### config.mk
export PLATFORM = ihp-sg13g2
export DESIGN_NAME = rv32m_muldiv_unit
export DESIGN_NICKNAME = d
export VERILOG_FILES = /design/src/rtl/rv32m_muldiv_unit.sv
export SDC_FILE = /design/constraint.sdc
export NUM_CORES = 1
export LEC_CHECK = 0
export BUFFER_PORTS_ARGS = -buffer_cell sg13g2_buf_2
export CORE_ASPECT_RATIO = 0.9
export CORE_MARGIN = 22
export CORE_UTILIZATION = 45
export CTS_CLUSTER_SIZE = 5
export DETAILED_ROUTE_END_ITERATION = 10
export SLEW_MARGIN = 20
export SYNTH_ARGS = -nofsm -noshare
export SYNTH_HDL_FRONTEND = slang
export SYNTH_SLANG_ARGS = --single-unit
### constraint.sdc
create_clock -name clk -period 3.5 [get_ports clk]
set_input_delay 0.35 -clock clk [delete_from_list [all_inputs] [get_ports clk]]
set_output_delay 0.35 -clock clk [all_outputs]
set_load 0.1 [all_outputs]
### src/rtl/rv32m_muldiv_unit.sv
// rtl/rv32m_muldiv_unit.sv - iterative RV32M multiply/divide unit (shift-add multiply, restoring divide)
// Optional single-cycle multiply when RV32M_FAST_MUL_EN is defined.
module rv32m_muldiv_unit #(
  parameter int XLEN = 32,
  localparam int CNT_W = $clog2(XLEN) + 1
) (
  input  logic            clk,
  input  logic            rst,
  input  logic            start,
  input  logic [2:0]      op,
  input  logic [XLEN-1:0] src_a,
  input  logic [XLEN-1:0] src_b,
  input  logic            flush,
  output logic            busy,
  output logic            done,
  output logic [XLEN-1:0] result
);

  localparam logic [2:0] OP_MUL    = 3'b000;
  localparam logic [2:0] OP_MULH   = 3'b001;
  localparam logic [2:0] OP_MULHSU = 3'b010;
  localparam logic [2:0] OP_MULHU  = 3'b011;
  localparam logic [2:0] OP_DIV    = 3'b100;
  localparam logic [2:0] OP_DIVU   = 3'b101;
  localparam logic [2:0] OP_REM    = 3'b110;

  localparam logic [XLEN-1:0] MOST_NEG = {1'b1, {(XLEN-1){1'b0}}};

  typedef enum logic [1:0] {S_IDLE, S_CALC, S_DONE} state_t;

  state_t              state_q, state_d;
  logic [CNT_W-1:0]    cnt_q;
  logic [2:0]          op_q;
  logic [XLEN-1:0]     opnd_q;
  logic [2*XLEN-1:0]   prod_q;
  logic                neg_q, neg_r;

  logic                is_div, a_signed, b_signed, a_neg, b_neg;
  logic [XLEN-1:0]     a_mag, b_mag;
  logic                div_zero, div_ovf, special, fast;
  logic [XLEN-1:0]     special_res, fast_res;
  logic                accept;

  assign accept = start && !flush && (state_q == S_IDLE);

  // Operand decode on the raw (unlatched) inputs for the accepting cycle
  always_comb begin
    is_div   = op[2];
    a_signed = (op == OP_MULH) || (op == OP_MULHSU) || (is_div && !op[0]);
    b_signed = (op == OP_MULH) || (is_div && !op[0]);
    a_neg    = a_signed && src_a[XLEN-1];
    b_neg    = b_signed && src_b[XLEN-1];
    a_mag    = a_neg ? (~src_a + 1'b1) : src_a;
    b_mag    = b_neg ? (~src_b + 1'b1) : src_b;
    div_zero = is_div && (src_b == '0);
    div_ovf  = is_div && !op[0] && (src_a == MOST_NEG) && (src_b == '1);
    special_res = '0;
    if (div_zero)     special_res = op[1] ? src_a : '1;
    else if (div_ovf) special_res = op[1] ? '0 : MOST_NEG;
    special  = div_zero || div_ovf;
  end

`ifdef RV32M_FAST_MUL_EN
  logic signed [XLEN:0]     fast_a, fast_b;
  logic signed [2*XLEN+1:0] fast_prod;
  always_comb begin
    fast_a    = $signed({a_signed && src_a[XLEN-1], src_a});
    fast_b    = $signed({b_signed && src_b[XLEN-1], src_b});
    fast_prod = fast_a * fast_b;
    fast      = !is_div;
    fast_res  = (op == OP_MUL) ? fast_prod[XLEN-1:0] : fast_prod[2*XLEN-1:XLEN];
  end
`else
  assign fast     = 1'b0;
  assign fast_res = '0;
`endif

  // One iteration: multiply keeps {acc_hi, multiplier}; divide keeps {remainder, dividend/quotient}
  logic [XLEN:0]     mul_sum, div_shift, div_trial;
  logic [2*XLEN-1:0] step_next, mul_p;
  logic [XLEN-1:0]   quo, rem, final_res;

  always_comb begin
    mul_sum   = {1'b0, prod_q[2*XLEN-1:XLEN]} + (prod_q[0] ? {1'b0, opnd_q} : '0);
    div_shift = {prod_q[2*XLEN-1:XLEN], prod_q[XLEN-1]};
    div_trial = div_shift - {1'b0, opnd_q};
    if (!op_q[2])
      step_next = {mul_sum, prod_q[XLEN-1:1]};
    else if (!div_trial[XLEN])
      step_next = {div_trial[XLEN-1:0], prod_q[XLEN-2:0], 1'b1};
    else
      step_next = {div_shift[XLEN-1:0], prod_q[XLEN-2:0], 1'b0};

    mul_p = neg_q ? (~step_next + 1'b1) : step_next;
    quo   = step_next[XLEN-1:0];
    rem   = step_next[2*XLEN-1:XLEN];
    case (op_q)
      OP_MUL:                      final_res = mul_p[XLEN-1:0];
      OP_MULH, OP_MULHSU, OP_MULHU: final_res = mul_p[2*XLEN-1:XLEN];
      OP_DIV, OP_DIVU:             final_res = neg_q ? (~quo + 1'b1) : quo;
      default:                     final_res = neg_r ? (~rem + 1'b1) : rem;
    endcase
  end

  always_comb begin
    state_d = state_q;
    case (state_q)
      S_IDLE: if (accept) state_d = (special || fast) ? S_DONE : S_CALC;
      S_CALC: if (cnt_q == '0) state_d = S_DONE;
      S_DONE: state_d = S_IDLE;
      default: state_d = S_IDLE;
    endcase
    if (flush) state_d = S_IDLE;
  end

  always_ff @(posedge clk) begin
    if (rst) begin
      state_q <= S_IDLE;
      cnt_q   <= '0;
      op_q    <= '0;
      opnd_q  <= '0;
      prod_q  <= '0;
      neg_q   <= 1'b0;
      neg_r   <= 1'b0;
      result  <= '0;
    end else begin
      state_q <= state_d;
      if (accept) begin
        op_q   <= op;
        cnt_q  <= CNT_W'(XLEN - 1);
        opnd_q <= is_div ? b_mag : a_mag;
        prod_q <= {{XLEN{1'b0}}, is_div ? a_mag : b_mag};
        neg_q  <= a_neg ^ b_neg;
        neg_r  <= a_neg;
        if (special)   result <= special_res;
        else if (fast) result <= fast_res;
      end else if (state_q == S_CALC && !flush) begin
        prod_q <= step_next;
        cnt_q  <= cnt_q - 1'b1;
        if (cnt_q == '0) result <= final_res;
      end
    end
  end

  assign busy = (state_q != S_IDLE);
  assign done = (state_q == S_DONE);

endmodule

Word level (Yosys, flattened, before mapping) --
Index checks and enable logic that the tools add are counted.
Word-level totals: register bits after elaboration 141, logic and storage cells 93
Operators by class: reduce and logical (&&, ||, !) cells 28, $add $sub $neg 8, bitwise gates (word level) 6, multiplexer cells 27, equal/unequal tests 14
Operator list (count):
- $mux W32 | 17
- $mux W64 | 3
- $add A32 B1 Y32 const B | 4
- $not A32 Y32 | 4
- $pmux W32 S3 | 1
- $add A64 B1 Y64 const B | 1
- $eq A32 B32 Y1 const B | 2
- $not A64 Y64 | 1
- $add A32 B32 Y33 | 1
- $sub A33 B32 Y33 | 1
- $logic_not A32 Y1 | 1
- $mux W5 | 2
- $eq A3 B2 Y1 const B | 3
- $logic_and A1 B1 Y1 | 9
- $eq A3 B1 Y1 const B | 2
- $eq A3 B3 Y1 const B | 2
- $logic_not A6 Y1 | 1
- $mux W2 | 3
- $ne A2 B2 Y1 const B | 3
- $reduce_bool A2 Y1 | 3
- $reduce_or A2 Y1 | 3
- $sub A6 B1 Y6 const B | 1
- $logic_or A1 B1 Y1 | 4
- $pmux W2 S2 | 1
- 9 further kinds | 10

Longest topological paths before layout --
Gate-level depths: netlist of the first run.
depth after elaboration 10, gate-level depth with buffers 27, gate-level depth less buffers 17

Worst setup path before layout of the first run --
OpenSTA, ideal clock, no wires.
path type register to register, start point register opnd_q[22], end point register result[31], library setup time 127 ps, cell stages (with the launch flop) 26, setup slack 459 ps, data arrival time 2913 ps, period minus slack after synthesis 3041 ps, cells stage by stage dfrbpq_1 > buf_16 > inv_2 > a221oi_1 > or3_2 > buf_4 > and3_1 > buf_4 > o21ai_1 > and4_1 > nor4_2 > buf_8 > mux2_1 > a221oi_1 > buf_4 > nand3_1 > or4_1 > buf_4 > nor2_2 > buf_8 > nand2_2 > buf_8 > nor3_1 > mux2_1 > o21ai_1 > nand3_1
On the way: longest elaborated chain between the ends 10, elaborated cells between the ends (all ways) 18, classes of those cells add/sub: 5; mux: 10; bitwise: 3
RTL lines:
- start, declared | RTL line 34 | logic [XLEN-1:0] opnd_q;
- start signal, assigned | RTL line 131 | opnd_q <= is_div ? b_mag : a_mag;
- $sub A33 B32 Y33 / $mux W32 (equally long branches) | RTL line 86, 84
- $mux W64 / $add A32 B32 Y33 (equally long branches) | RTL line 89, 84
- $mux W64 (*) | RTL line 87 | if (!op_q[2])
- $not A64 Y64 (tied with other cells) | RTL line 94 | mul_p = neg_q ? (~step_next + 1'b1) : step_next;
- $add A64 B1 Y64 (tied with other cells) | RTL line 94
- $mux W64 (tied with other cells) | RTL line 94
- $pmux W32 S3 (*) | RTL line 97 | case (op_q)
- $mux W32 (*) | RTL line 140 | if (cnt_q == '0) result <= final_res;
- $mux W32 (*) | RTL line 137 | end else if (state_q == S_CALC && !flush) begin
- $mux W32 (*) | RTL line 128 | if (accept) begin
- end signal, assigned | RTL line 135 | if (special) result <= special_res;
- end signal, assigned | RTL line 136 | else if (fast) result <= fast_res;
- end signal, assigned | RTL line 140
- end, declared | RTL line 16 | output logic [XLEN-1:0] result
Mark *: on every way between the ends. The rest lies on a longest branch, timed or not. The select of a mux whose other input is x is not followed. A chain may end at the register's enable or synchronous reset.

Worst setup path in the final report of the first run --
start point register prod_q[56], end point register result[25]
On the way: longest elaborated chain between the ends 10, elaborated cells between the ends (all ways) 17, classes of those cells add/sub: 5; mux: 9; bitwise: 3
RTL lines:
- start, declared | RTL line 35 | logic [2*XLEN-1:0] prod_q;
- start signal, assigned | RTL line 132 | prod_q <= {{XLEN{1'b0}}, is_div ? a_mag : b_mag};
- start signal, assigned | RTL line 138 | prod_q <= step_next;
- $sub A33 B32 Y33 | RTL line 86 | div_trial = div_shift - {1'b0, opnd_q};
- $mux W64 | RTL line 89 | else if (!div_trial[XLEN])
- $mux W64 (*) | RTL line 87
- $not A64 Y64 (tied with other cells) | RTL line 94
- $add A64 B1 Y64 (tied with other cells) | RTL line 94
- $mux W64 (tied with other cells) | RTL line 94
- $pmux W32 S3 (*) | RTL line 97
- $mux W32 (*) | RTL line 140
- $mux W32 (*) | RTL line 137
- $mux W32 (*) | RTL line 128
Marks and branches as above.

==> results of run 1 <==
cells in the mapped netlist, drive strengths merged:
cell / n
a21o: 41
mux2: 79
dlygate4sd2: 1
xnor2: 157
o21ai: 259
and3: 11
xor2: 70
nand2: 294
nor2b: 65
or3: 27
a221oi: 65
nor3: 94
dfrbpq: 141
nand4: 37
nand3: 86
or4: 17
nand2b: 81
or2: 32
and4: 21
a22oi: 50
buf: 381
inv: 81
nor2: 360
nor4: 33
a21oi: 290
nand3b: 17
and2: 70
tiehi: 1
area by class of cell:
cell class                 count  area, um^2  share of cell area [%]
sequential                   141        6930                    18.4
multi-input combinational   2256       22800                    60.3
timing repair buffer         532        4260                    11.3
clock buffer                  49        2220                    5.89
tie                          141        1020                    2.71
clock inverter                13        70.8                   0.188
inverter                      81         457                    1.21
state kept, by name, summed over array words and instances, names as in the netlist:
name	count
cnt_q	6
neg_q	1
op_q	3
opnd_q	32
state_q	2
neg_r	1
result	32
prod_q	64
per-stage QoR:
step / power, mW / setup slack, ps
after CTS: 6.50 / 3.15
after detailed placement: 3.69 / -187
final: 6.60 / 28.2
after global routing: 6.79 / -120
after floorplan: 3.35 / 459
after global placement: 3.66 / -124
logic make-up (layout without fill, tap and decap cells):
| group | count (synthesis) | count (layout) | synth area share (%) |
|---|---|---|---|
| multiplexers | 79 | 79 | 4.19 |
| AND/OR/NAND/NOR | 1245 | 1245 | 31.8 |
| other | 1 | 141 | 0.0212 |
| AO/OA/AOI/OAI | 705 | 705 | 20.5 |
| flip-flops | 141 | 141 | 20.2 |
| XOR/XNOR | 227 | 227 | 9.62 |
| buffers and inverters | 463 | 675 | 13.7 |
worst paths after layout:
| kind | cells after the start | end | start | slack (ps) |
|---|---|---|---|---|
| setup / recovery | 24 | result[25]$_SDFFE_PP0P_ | prod_q[56]$_SDFFE_PP0P_ | 30 |
| hold / removal | 2 | state_q[0]$_SDFFE_PP0P_ | flush | 220 |
| setup reg to reg | 24 | result[25]$_SDFFE_PP0P_ | prod_q[56]$_SDFFE_PP0P_ | 30 |
| hold reg to reg | 2 | result[26]$_SDFFE_PP0P_ | result[26]$_SDFFE_PP0P_ | 290 |
cell usage in the layout, fill, tap and decap left out, types with 9 or more instances in the layout:
cell type  Yosys  layout
or2_1         32      32
dfrbpq_1     141     130
nor2b_1       60      58
xnor2_1      157     157
nand3_1       86      86
and4_1        21      20
mux2_1        79      78
buf_2         81     153
a21o_1        41      41
nor4_2         8      10
or4_1         17      17
nand4_1       37      37
nor2_1       355     355
xor2_1        70      70
and2_1        70      70
nor3_1        86      83
buf_1        198     367
dfrbpq_2       0      11
a21oi_1      281     276
nand2b_1      74      73
and3_1         9       9
nand3b_1      17      17
tiehi          1     141
a21oi_2        9      14
inv_1         75      87
buf_16         5      49
a22oi_1       50      50
or3_1         26      25
nor4_1        25      23
o21ai_1      259     259
a221oi_1      65      65
nand2_2        8      10
nor3_2         8      11
nand2_1      286     284
layer usage:
metal,share of wire (%),up-vias
Metal5,0.51,-
Metal4,7.3,38
Metal3,47,1074
Metal2,45,9908
Metal1,-,10300
worst register-to-register path, delay by kind of cell, from the launching register on:
| family | cells | stage delay, ps |
|---|---|---|
| compound gates | 7 | 1020 |
| flops | 1 | 210 |
| xor+xnor | 1 | 110 |
| buf+inv | 8 | 860 |
| simple gates | 8 | 1150 |
power by group:
| part | total (mW) | switching (mW) | internal, mW |
|---|---|---|---|
| clock | 2.83 | 0.786 | 2.04 |
| combinational | 1.46 | 0.910 | 0.554 |
| sequential | 2.31 | 0.0477 | 2.26 |
timing repair:
| action | 4_1_cts | 5_1_grt |
|---|---|---|
| cloned | 0 | 0 |
| resized for setup | 2 | 53 |
| setup endpoints to repair | 7 | 33 |
| endpoints found under the hold margin | 0 | 0 |
| pin swaps | 3 | 56 |
| setup buffers | 5 | 47 |
==> flow_metrics.py, run 1 <==
metrics = {
    "logic_synthesis": {
        "synth_largest_area_cell": "dfrbpq_1",
        "ys_top_cells_by_area": "dfrbpq_1, nor2_1, a21oi_1, o21ai_1, xnor2_1",
        "avgSynthCellArea_um2": 12.0,
        "seq_area_frac_synth_pct": 20.2,
        "netlist_area_mm2": 0.0342,
        "yosys_register_bits": 141,
        "synth_top_cell_area_share_pct": 20.2,
        "yosysUniqueCellTypes": 43,
        "yosysWarningCount": 1,
        "syn-instance-count": 2861,
    },
    "sta": {
        "drv_fanout": 1,
        "tightest_slew_ps": 456,
        "slew_violations": 0,
        "fin_tns_setup_ps": 0,
        "max_freq_ghz": 0.288,
        "fin_crit_sh_pct": 99.2,
        "clock_skew_ps": 17.7,
        "hold_viol": 0,
        "rsz0062_at_grt": "true",
        "relSlewSlack_pct": 81.8,
        "fin_crit_ps": 3470,
        "setup-violations-final": 0,
        "whs_ps": 216,
    },
    "detailed_routing": {
        "wl_metal3_um": 46500,
        "wirelength_um": 98900,
        "wl_per_cell_um": 30.8,
        "drt_first_pass_iters": 5,
        "ant_nets": 0,
        "initialDrtViolationCount": 1683,
        "drcViolationCount": 0,
        "wl_metal4_um": 7250,
        "wl_metal2_um": 44700,
        "avgViaCountPerCell": 6.64,
        "vias": 21320,
    },
    "setup_path": {
        "critPathMaxStageDelay_ps": 310,
        "startpoint_type": "flop",
        "crit_slowest_cell": "a221oi_1",
        "worstPathCellList": "nand2b_2 > nand3_1 > buf_4 > a21oi_2 > a221oi_1 > buf_2 > buf_1 > nand2b_1 > a221oi_1 > or4_1 > buf_4 > buf_2 > a22oi_1 > nand2_2 > or4_1 > buf_1 > buf_2 > nand2b_1 > nor4_2 > a21oi_2 > xnor2_1 > a221oi_1 > buf_2 > o21ai_1",
        "path_buf_inv": 8,
        "cp_top_family": "simple AND/OR/NAND/NOR gates",
        "crit_arrival_ps": 3650,
        "crit_required_ps": 3680,
        "cpMostUsedCell": "buf_2",
        "worstSetupPathType": "reg -> reg",
        "critPathMaxFanout": 5,
        "cp-end-kind": "flop",
    },
    "power": {
        "ir_drop_mv": 8.67,
        "p_leak_nw": 2540,
        "power_density_mw_per_mm2": 175,
    },
    "clock_network": {
        "clkLatencyLatePin_ps": 310,
        "cts.sinks": 141,
        "path_clk_slew_ps": 20,
        "cts_max_level": 5,
        "cts_made_buffers": 49,
        "holdBufCountCts": 0,
        "cts_tree": "done",
        "clk_path_buf_depth": 3,
        "ctsRootBufferMaster": "buf_16",
    },
    "layout": {
        "fin_nets": 3273,
        "final_area_mm2": 0.0377,
        "final_core_util_pct": 49.8,
        "n_antenna_cell": 0,
        "syn_to_final_growth_pct": 10.1,
        "layout.cells.non_filler": 3213,
        "nFillCells": 4659,
        "drive_gt1_share_pct": 9.43,
    },
    "die": {
        "die_area_mm2": 0.102,
        "fp.dieH_um": 306,
        "start_util_pct": 45.2,
        "die_x_um": 335,
        "n_tap_cell": 0,
        "num_rows": 69,
        "coreArea_mm2": 0.0757,
        "io_pins": 105,
    },
    "place": {
        "placed_cell_area_mm2": 0.0348,
        "dp.cells": 3099,
        "dp_hpwl_um": 81700,
        "portBuffers": 104,
        "gp_congestion": 0.567,
    },
    "grt": {
        "grt.total_usage_pct": 12.2,
        "use_metal3_pct": 21.0,
        "metal4_usage_pct": 0.899,
        "antenna_found_initial": 0,
        "use_metal2_pct": 27.5,
        "grt_pass1_wl_um": 144000,
        "grt-busiest-layer": "Metal2",
        "grt_max_degree": 17,
        "grt_pass1_vias": 20205,
        "overflow": 0,
    },
    "run_status": {
        "violations": "max-fanout violations",
        "status": "finished, violations left",
    },
    "min_path": {
        "hp-class": "in -> reg",
    },
    "run": {
        "maxCapViolCount": 0,
    },
}
Power figures use the tool's default switching activity.
==> inputs of run 2 (changes only) <==
--- a/config.mk
+++ b/config.mk
@@ -7,7 +7,6 @@
 export LEC_CHECK = 0
 export BUFFER_PORTS_ARGS = -buffer_cell sg13g2_buf_2
 export CORE_ASPECT_RATIO = 0.9
-export CORE_MARGIN = 22
 export CORE_UTILIZATION = 45
 export CTS_CLUSTER_SIZE = 5
 export DETAILED_ROUTE_END_ITERATION = 10
==> run 2 against run 1 <==
The flow still finishes with violations (max-fanout violations). Hold slack improved by 40 ps. Die area is 5.6% lower. Maximum frequency rose by 2.9%. Cell count is 1.6% lower. Via count decreased by 0.19%. Global-route usage increased by 0.91 points. Combinational power decreased by 3%. First-iteration DRC count decreased by 4.3%. Critical path type unchanged. Critical endpoint is now result[22]$_SDFFE_PP0P_.
==> flow_metrics.py, run 2 (synthesis gave the netlist of run 1 again) <==
metrics = {
    "setup_path": {
        "reg2reg_to": "result[22]$_SDFFE_PP0P_",
        "critical_path.endpoint": "result[22]$_SDFFE_PP0P_",
        "startpoint_type": "flop",
        "reg2reg_slack_ps": 130,
        "startpoint": "prod_q[0]$_SDFFE_PP0P_",
        "reg2reg_from": "prod_q[0]$_SDFFE_PP0P_",
        "critPathMaxFanout": 8,
        "crit_required_ps": 3660,
        "crit_arrival_ps": 3540,
        "reg2reg_depth": 22,
        "worstSetupPathType": "reg -> reg",
        "cp-end-kind": "flop",
    },
    "layout": {
        "final_common_cell": "nor2_1",
        "final_cell_mix": "nor2_1, buf_1, nand2_1",
        "layout.cells.non_filler": 3163,
        "fin_nets": 3223,
        "largest-register": "prod_q",
        "n_antenna_cell": 0,
        "final_core_util_pct": 50.0,
        "largest_reg_flops": 64,
        "reg.largest.list": "prod_q x64, opnd_q x32, result x32",
        "nFillCells": 4565,
        "syn_to_final_growth_pct": 9.06,
        "drive_gt1_share_pct": 9.01,
    },
    "place": {
        "portBuffers": 104,
        "gp_congestion": 0.553,
        "dp.cells": 3066,
        "dp_hpwl_um": 82500,
    },
    "sta": {
        "tightest_slew_ps": 515,
        "slew_violations": 0,
        "max_freq_ghz": 0.296,
        "fin_crit_sh_pct": 96.4,
        "fin_crit_ps": 3370,
        "clock_skew_ps": 6.81,
        "setup-violations-final": 0,
        "hold_viol": 0,
        "drv_fanout": 1,
        "fin_tns_setup_ps": 0,
        "whs_ps": 256,
        "relSlewSlack_pct": 79.5,
    },
    "clock_network": {
        "cts.sinks": 141,
        "path_clk_slew_ps": 20,
        "clk_path_buf_depth": 3,
        "cts_made_buffers": 49,
        "cts_max_level": 5,
        "clkLatencyLatePin_ps": 290,
        "ctsRootBufferMaster": "buf_16",
        "holdBufCountCts": 0,
        "cts_tree": "done",
    },
    "detailed_routing": {
        "wl_metal4_um": 7020,
        "vias": 21280,
        "wl_metal2_um": 45600,
        "avgViaCountPerCell": 6.73,
        "wirelength_um": 99700,
        "wl_per_cell_um": 31.5,
        "ant_nets": 0,
        "wl_metal3_um": 46300,
        "initialDrtViolationCount": 1611,
        "drcViolationCount": 0,
        "drt_first_pass_iters": 5,
    },
    "die": {
        "start_util_pct": 45.9,
        "n_tap_cell": 0,
        "fp.dieH_um": 297,
        "coreArea_mm2": 0.0746,
        "die_x_um": 326,
        "io_pins": 105,
        "die_area_mm2": 0.0967,
        "num_rows": 68,
    },
    "min_path": {
        "min_from": "flush",
        "hp-class": "in -> reg",
    },
    "grt": {
        "grt_max_degree": 17,
        "grt.total_usage_pct": 13.1,
        "grt_pass1_wl_um": 147000,
        "overflow": 0,
        "grt_pass1_vias": 20374,
        "antenna_found_initial": 0,
    },
    "run": {
        "maxCapViolCount": 0,
    },
    "power": {
        "power_density_mw_per_mm2": 176,
        "p_leak_nw": 2500,
        "power_mw": 6.56,
        "ir_drop_mv": 13.4,
    },
    "run_status": {
        "violations": "max-fanout violations",
        "status": "finished, violations left",
    },
}
## run 2: report_power, final
group	switching [mW]	internal, mW	total [mW]
Clock	0.787	2.04	2.83
Sequential	0.0492	2.26	2.31
Combinational	0.896	0.523	1.42
## run 2: through the flow
| stage | setup slack, ps | cell area (um^2) |
|---|---|---|
| floorplan | 459 | 35300 |
| global placement | -212 | 34600 |
| detailed placement | -264 | 34600 |
| CTS | 69.6 | 36900 |
| global route | -18.7 | 37400 |
| finish | 127 | 37400 |
## run 2: worst min-delay path by stage
stage	to	slack (ps)	cells past startpoint
finish	state_q[0]$_SDFFE_PP0P_	260	2
global route	state_q[0]$_SDFFE_PP0P_	230	2
CTS	state_q[0]$_SDFFE_PP0P_	220	2
detailed placement	result[14]$_SDFFE_PP0P_	280	2
global placement	result[14]$_SDFFE_PP0P_	270	2
floorplan	cnt_q[5]$_SDFFE_PP0P_	300	2
## run 2: repair_timing
action,in CTS,in global routing
setup endpoints to repair,0,30
setup buffers,0,35
gates resized for setup,0,52
## run 2: area by class of cell
type / instances / area, um^2 / share of cell area, %
clock inverter: 13 / 70.8 / 0.189
timing repair buffer: 482 / 3900 / 10.4
sequential: 141 / 6930 / 18.6
tie: 141 / 1020 / 2.74
clock buffer: 49 / 2220 / 5.95
multi-input combinational: 2256 / 22700 / 60.9
inverter: 81 / 455 / 1.22
## run 2: layer usage
metal | track usage (%) | vias up | share of wire, %
Metal3 | 21.9 | 1009 | 46
Metal1 | - | 10197 | -
Metal5 | 0.268 | - | 0.77
Metal2 | 30.0 | 10029 | 46
Metal4 | 1.04 | 45 | 7.0
## run 2: worst max-delay path, stage by stage (launching register included)
cell and delay (ps):
dfrbpq_2 240, buf_8 110, buf_1 110, nand2_1 100
a22oi_1 130, and4_1 200, buf_1 120, a221oi_1 90
or3_1 170, nand4_1 50, nand4_1 170, xnor2_1 150
a221oi_1 170, or4_1 250, or4_1 310, buf_1 120
nand2b_1 120, o21ai_1 140, xnor2_1 110, a221oi_1 80
buf_1 110, or2_1 110, a21oi_1 70
==> inputs of run 3 (changes only) <==
--- a/config.mk
+++ b/config.mk
@@ -8,6 +8,7 @@
 export BUFFER_PORTS_ARGS = -buffer_cell sg13g2_buf_2
 export CORE_ASPECT_RATIO = 0.9
 export CORE_UTILIZATION = 45
+export CTS_BUF_LIST = sg13g2_buf_4 sg13g2_buf_8
 export CTS_CLUSTER_SIZE = 5
 export DETAILED_ROUTE_END_ITERATION = 10
 export SLEW_MARGIN = 20
==> run 3 against run 2 <==
The flow still finishes with violations (max-fanout violations). Critical path type unchanged. Hold slack got worse by 19 ps. Design area decreased by 3.1%. Clock skew increased by 7.3 ps. Power decreased by 18%. Non-clock buffer count decreased by 5. Die area unchanged. Sequential power about the same. Combinational power about the same.
==> flow_metrics.py, run 3 (synthesis gave the netlist of run 1 again) <==
metrics = {
    "run_status": {
        "status": "finished, violations left",
        "violations": "max-fanout violations",
    },
    "clock_network": {
        "cts_made_buffers": 49,
        "clkLatencyLatePin_ps": 320,
        "cts.sinks": 141,
        "cts_tree": "done",
        "path_clk_slew_ps": 40,
        "cts_max_level": 5,
        "ctsRootBufferMaster": "buf_8",
        "clk_path_buf_depth": 3,
    },
    "die": {
        "coreArea_mm2": 0.0746,
        "start_util_pct": 45.9,
        "fp.dieH_um": 297,
        "die_x_um": 326,
        "die_area_mm2": 0.0967,
        "n_tap_cell": 0,
        "num_rows": 68,
        "io_pins": 105,
    },
    "setup_path": {
        "crit_arrival_ps": 3580,
        "critPathMaxStageDelay_ps": 310,
        "worstPathCellList": "buf_4 > nand2b_1 > a221oi_1 > nor3_2 > or4_1 > a221oi_1 > or4_1 > buf_8 > and4_1 > nor3_2 > or4_1 > or4_1 > buf_4 > nor2_2 > nand2_2 > buf_4 > o21ai_1 > xnor2_1 > a221oi_1 > o21ai_1",
        "startpoint": "prod_q[60]$_SDFFE_PP0P_",
        "path_buf_inv": 4,
        "reg2reg_from": "prod_q[60]$_SDFFE_PP0P_",
        "cp_top_family": "simple AND/OR/NAND/NOR gates",
        "worstSetupPathType": "reg -> reg",
        "startpoint_type": "flop",
        "cp-end-kind": "flop",
        "cpMostUsedCell": "or4_1",
        "critPathMaxFanout": 8,
        "crit_required_ps": 3690,
        "crit_slowest_cell": "a221oi_1",
    },
    "detailed_routing": {
        "vias": 21136,
        "initialDrtViolationCount": 1664,
        "avgViaCountPerCell": 6.69,
        "wirelength_um": 99200,
        "drcViolationCount": 0,
        "drt_first_pass_iters": 5,
        "wl_per_cell_um": 31.4,
        "ant_nets": 0,
    },
    "sta": {
        "relSlewSlack_pct": 79.9,
        "fin_crit_sh_pct": 96.8,
        "fin_crit_ps": 3390,
        "slew_violations": 0,
        "fin_ws_ps": 111,
        "hold_viol": 0,
        "whs_ps": 237,
        "tightest_slew_ps": 505,
        "rsz0062_at_grt": "true",
        "setup-violations-final": 0,
        "max_freq_ghz": 0.295,
        "clock_skew_ps": 14.1,
        "drv_fanout": 1,
    },
    "power": {
        "power_density_mw_per_mm2": 149,
        "ir_drop_mv": 9.65,
        "p_int_mw": 3.82,
        "switching_power_mw": 1.56,
        "p_leak_nw": 2520,
        "power_frac_comb_pct": 26.3,
        "clock_power_share_pct": 30.8,
        "p_seq_share_pct": 42.9,
        "swShare_pct": 29.0,
    },
    "run": {
        "maxCapViolCount": 0,
    },
    "grt": {
        "grt_pass1_vias": 20407,
        "grt_pass1_wl_um": 147000,
        "antenna_found_initial": 0,
        "overflow": 0,
        "grt_max_degree": 17,
        "grt.total_usage_pct": 13.1,
    },
    "layout": {
        "n_antenna_cell": 0,
        "final_common_cell": "nor2_1",
        "largest_reg_flops": 64,
        "drive_gt1_share_pct": 8.68,
        "syn_to_final_growth_pct": 5.73,
        "fin_nets": 3218,
        "largest-register": "prod_q",
        "reg.largest.list": "prod_q x64, opnd_q x32, result x32",
        "final_cell_mix": "nor2_1, buf_1, nand2_1",
    },
    "place": {
        "portBuffers": 104,
        "pre_cts_slack_ps": -264,
        "gp_congestion": 0.553,
        "dp_hpwl_um": 82500,
    },
    "min_path": {
        "min_from": "flush",
        "hp-class": "in -> reg",
    },
}
-- run 3: changes by cell type in the layout (fill, tap and decap cells not counted), moves of 3 or more --
cell	change
buf_8	+49
dfrbpq_2	-4
dfrbpq_1	+4
buf_1	-3
a21oi_2	-3
buf_16	-49
a21oi_1	+3
-- run 3: cell type report --
class	instances	area, um^2
Multi-Input combinational cell	2256	22700
Tie cell	141	1020
Sequential cell	141	6920
Fill cell	4682	38400
Inverter	81	455
Clock buffer	49	1160
Timing Repair Buffer	477	3860
Clock inverter	13	70.8
-- run 3: metrics by stage --
step / instances / instance area (um^2) / TNS (ps) / total power, mW / util (%)
floorplan: 3001 / 35300 / 0 / 3.35 / -
global route: 3158 / 36200 / -118 / 5.57 / 48.5
detailed placement: 3066 / 34600 / -4560 / 3.65 / 46.3
CTS: 3128 / 35800 / 0 / 5.28 / 48.0
finish: 3158 / 36200 / 0 / 5.38 / 48.5
global placement: 3066 / 34600 / -3260 / 3.62 / 46.3
-- run 3: power groups by stage --
stage / combinational (mW) / sequential [mW] / clock [mW]
6_report: 1.42 / 2.31 / 1.66
5_1_grt: 1.52 / 2.31 / 1.74
4_1_cts: 1.33 / 2.30 / 1.65
3_5_place_dp: 1.32 / 2.32 / 0
3_3_place_gp: 1.30 / 2.32 / 0
2_1_floorplan: 1.05 / 2.30 / 0
-- run 3: timing repair --
action                     in CTS  in global routing
setup endpoints to repair       0                 29
gates resized for setup         0                 39
setup buffers                   0                 30
hold buffers                    0                  0
-- run 3: path summary, 6_finish.rpt --
kind                             end  slack [ps]  depth (start not counted)
max          result[28]$_SDFFE_PP0P_         110                         20
max reg2reg  result[28]$_SDFFE_PP0P_         110                         20
min          state_q[0]$_SDFFE_PP0P_         240                          2
min reg2reg  result[14]$_SDFFE_PP0P_         290                          2
-- run 3: metal layers --
| layer | vias to the layer above | global-route usage [%] | wire (um) |
|---|---|---|---|
| Metal4 | 52 | 1.13 | 7330 |
| Metal2 | 9882 | 29.7 | 45100 |
| Metal3 | 1025 | 22.0 | 46000 |
| Metal1 | 10177 | - | - |
| Metal5 | - | 0.215 | 810 |
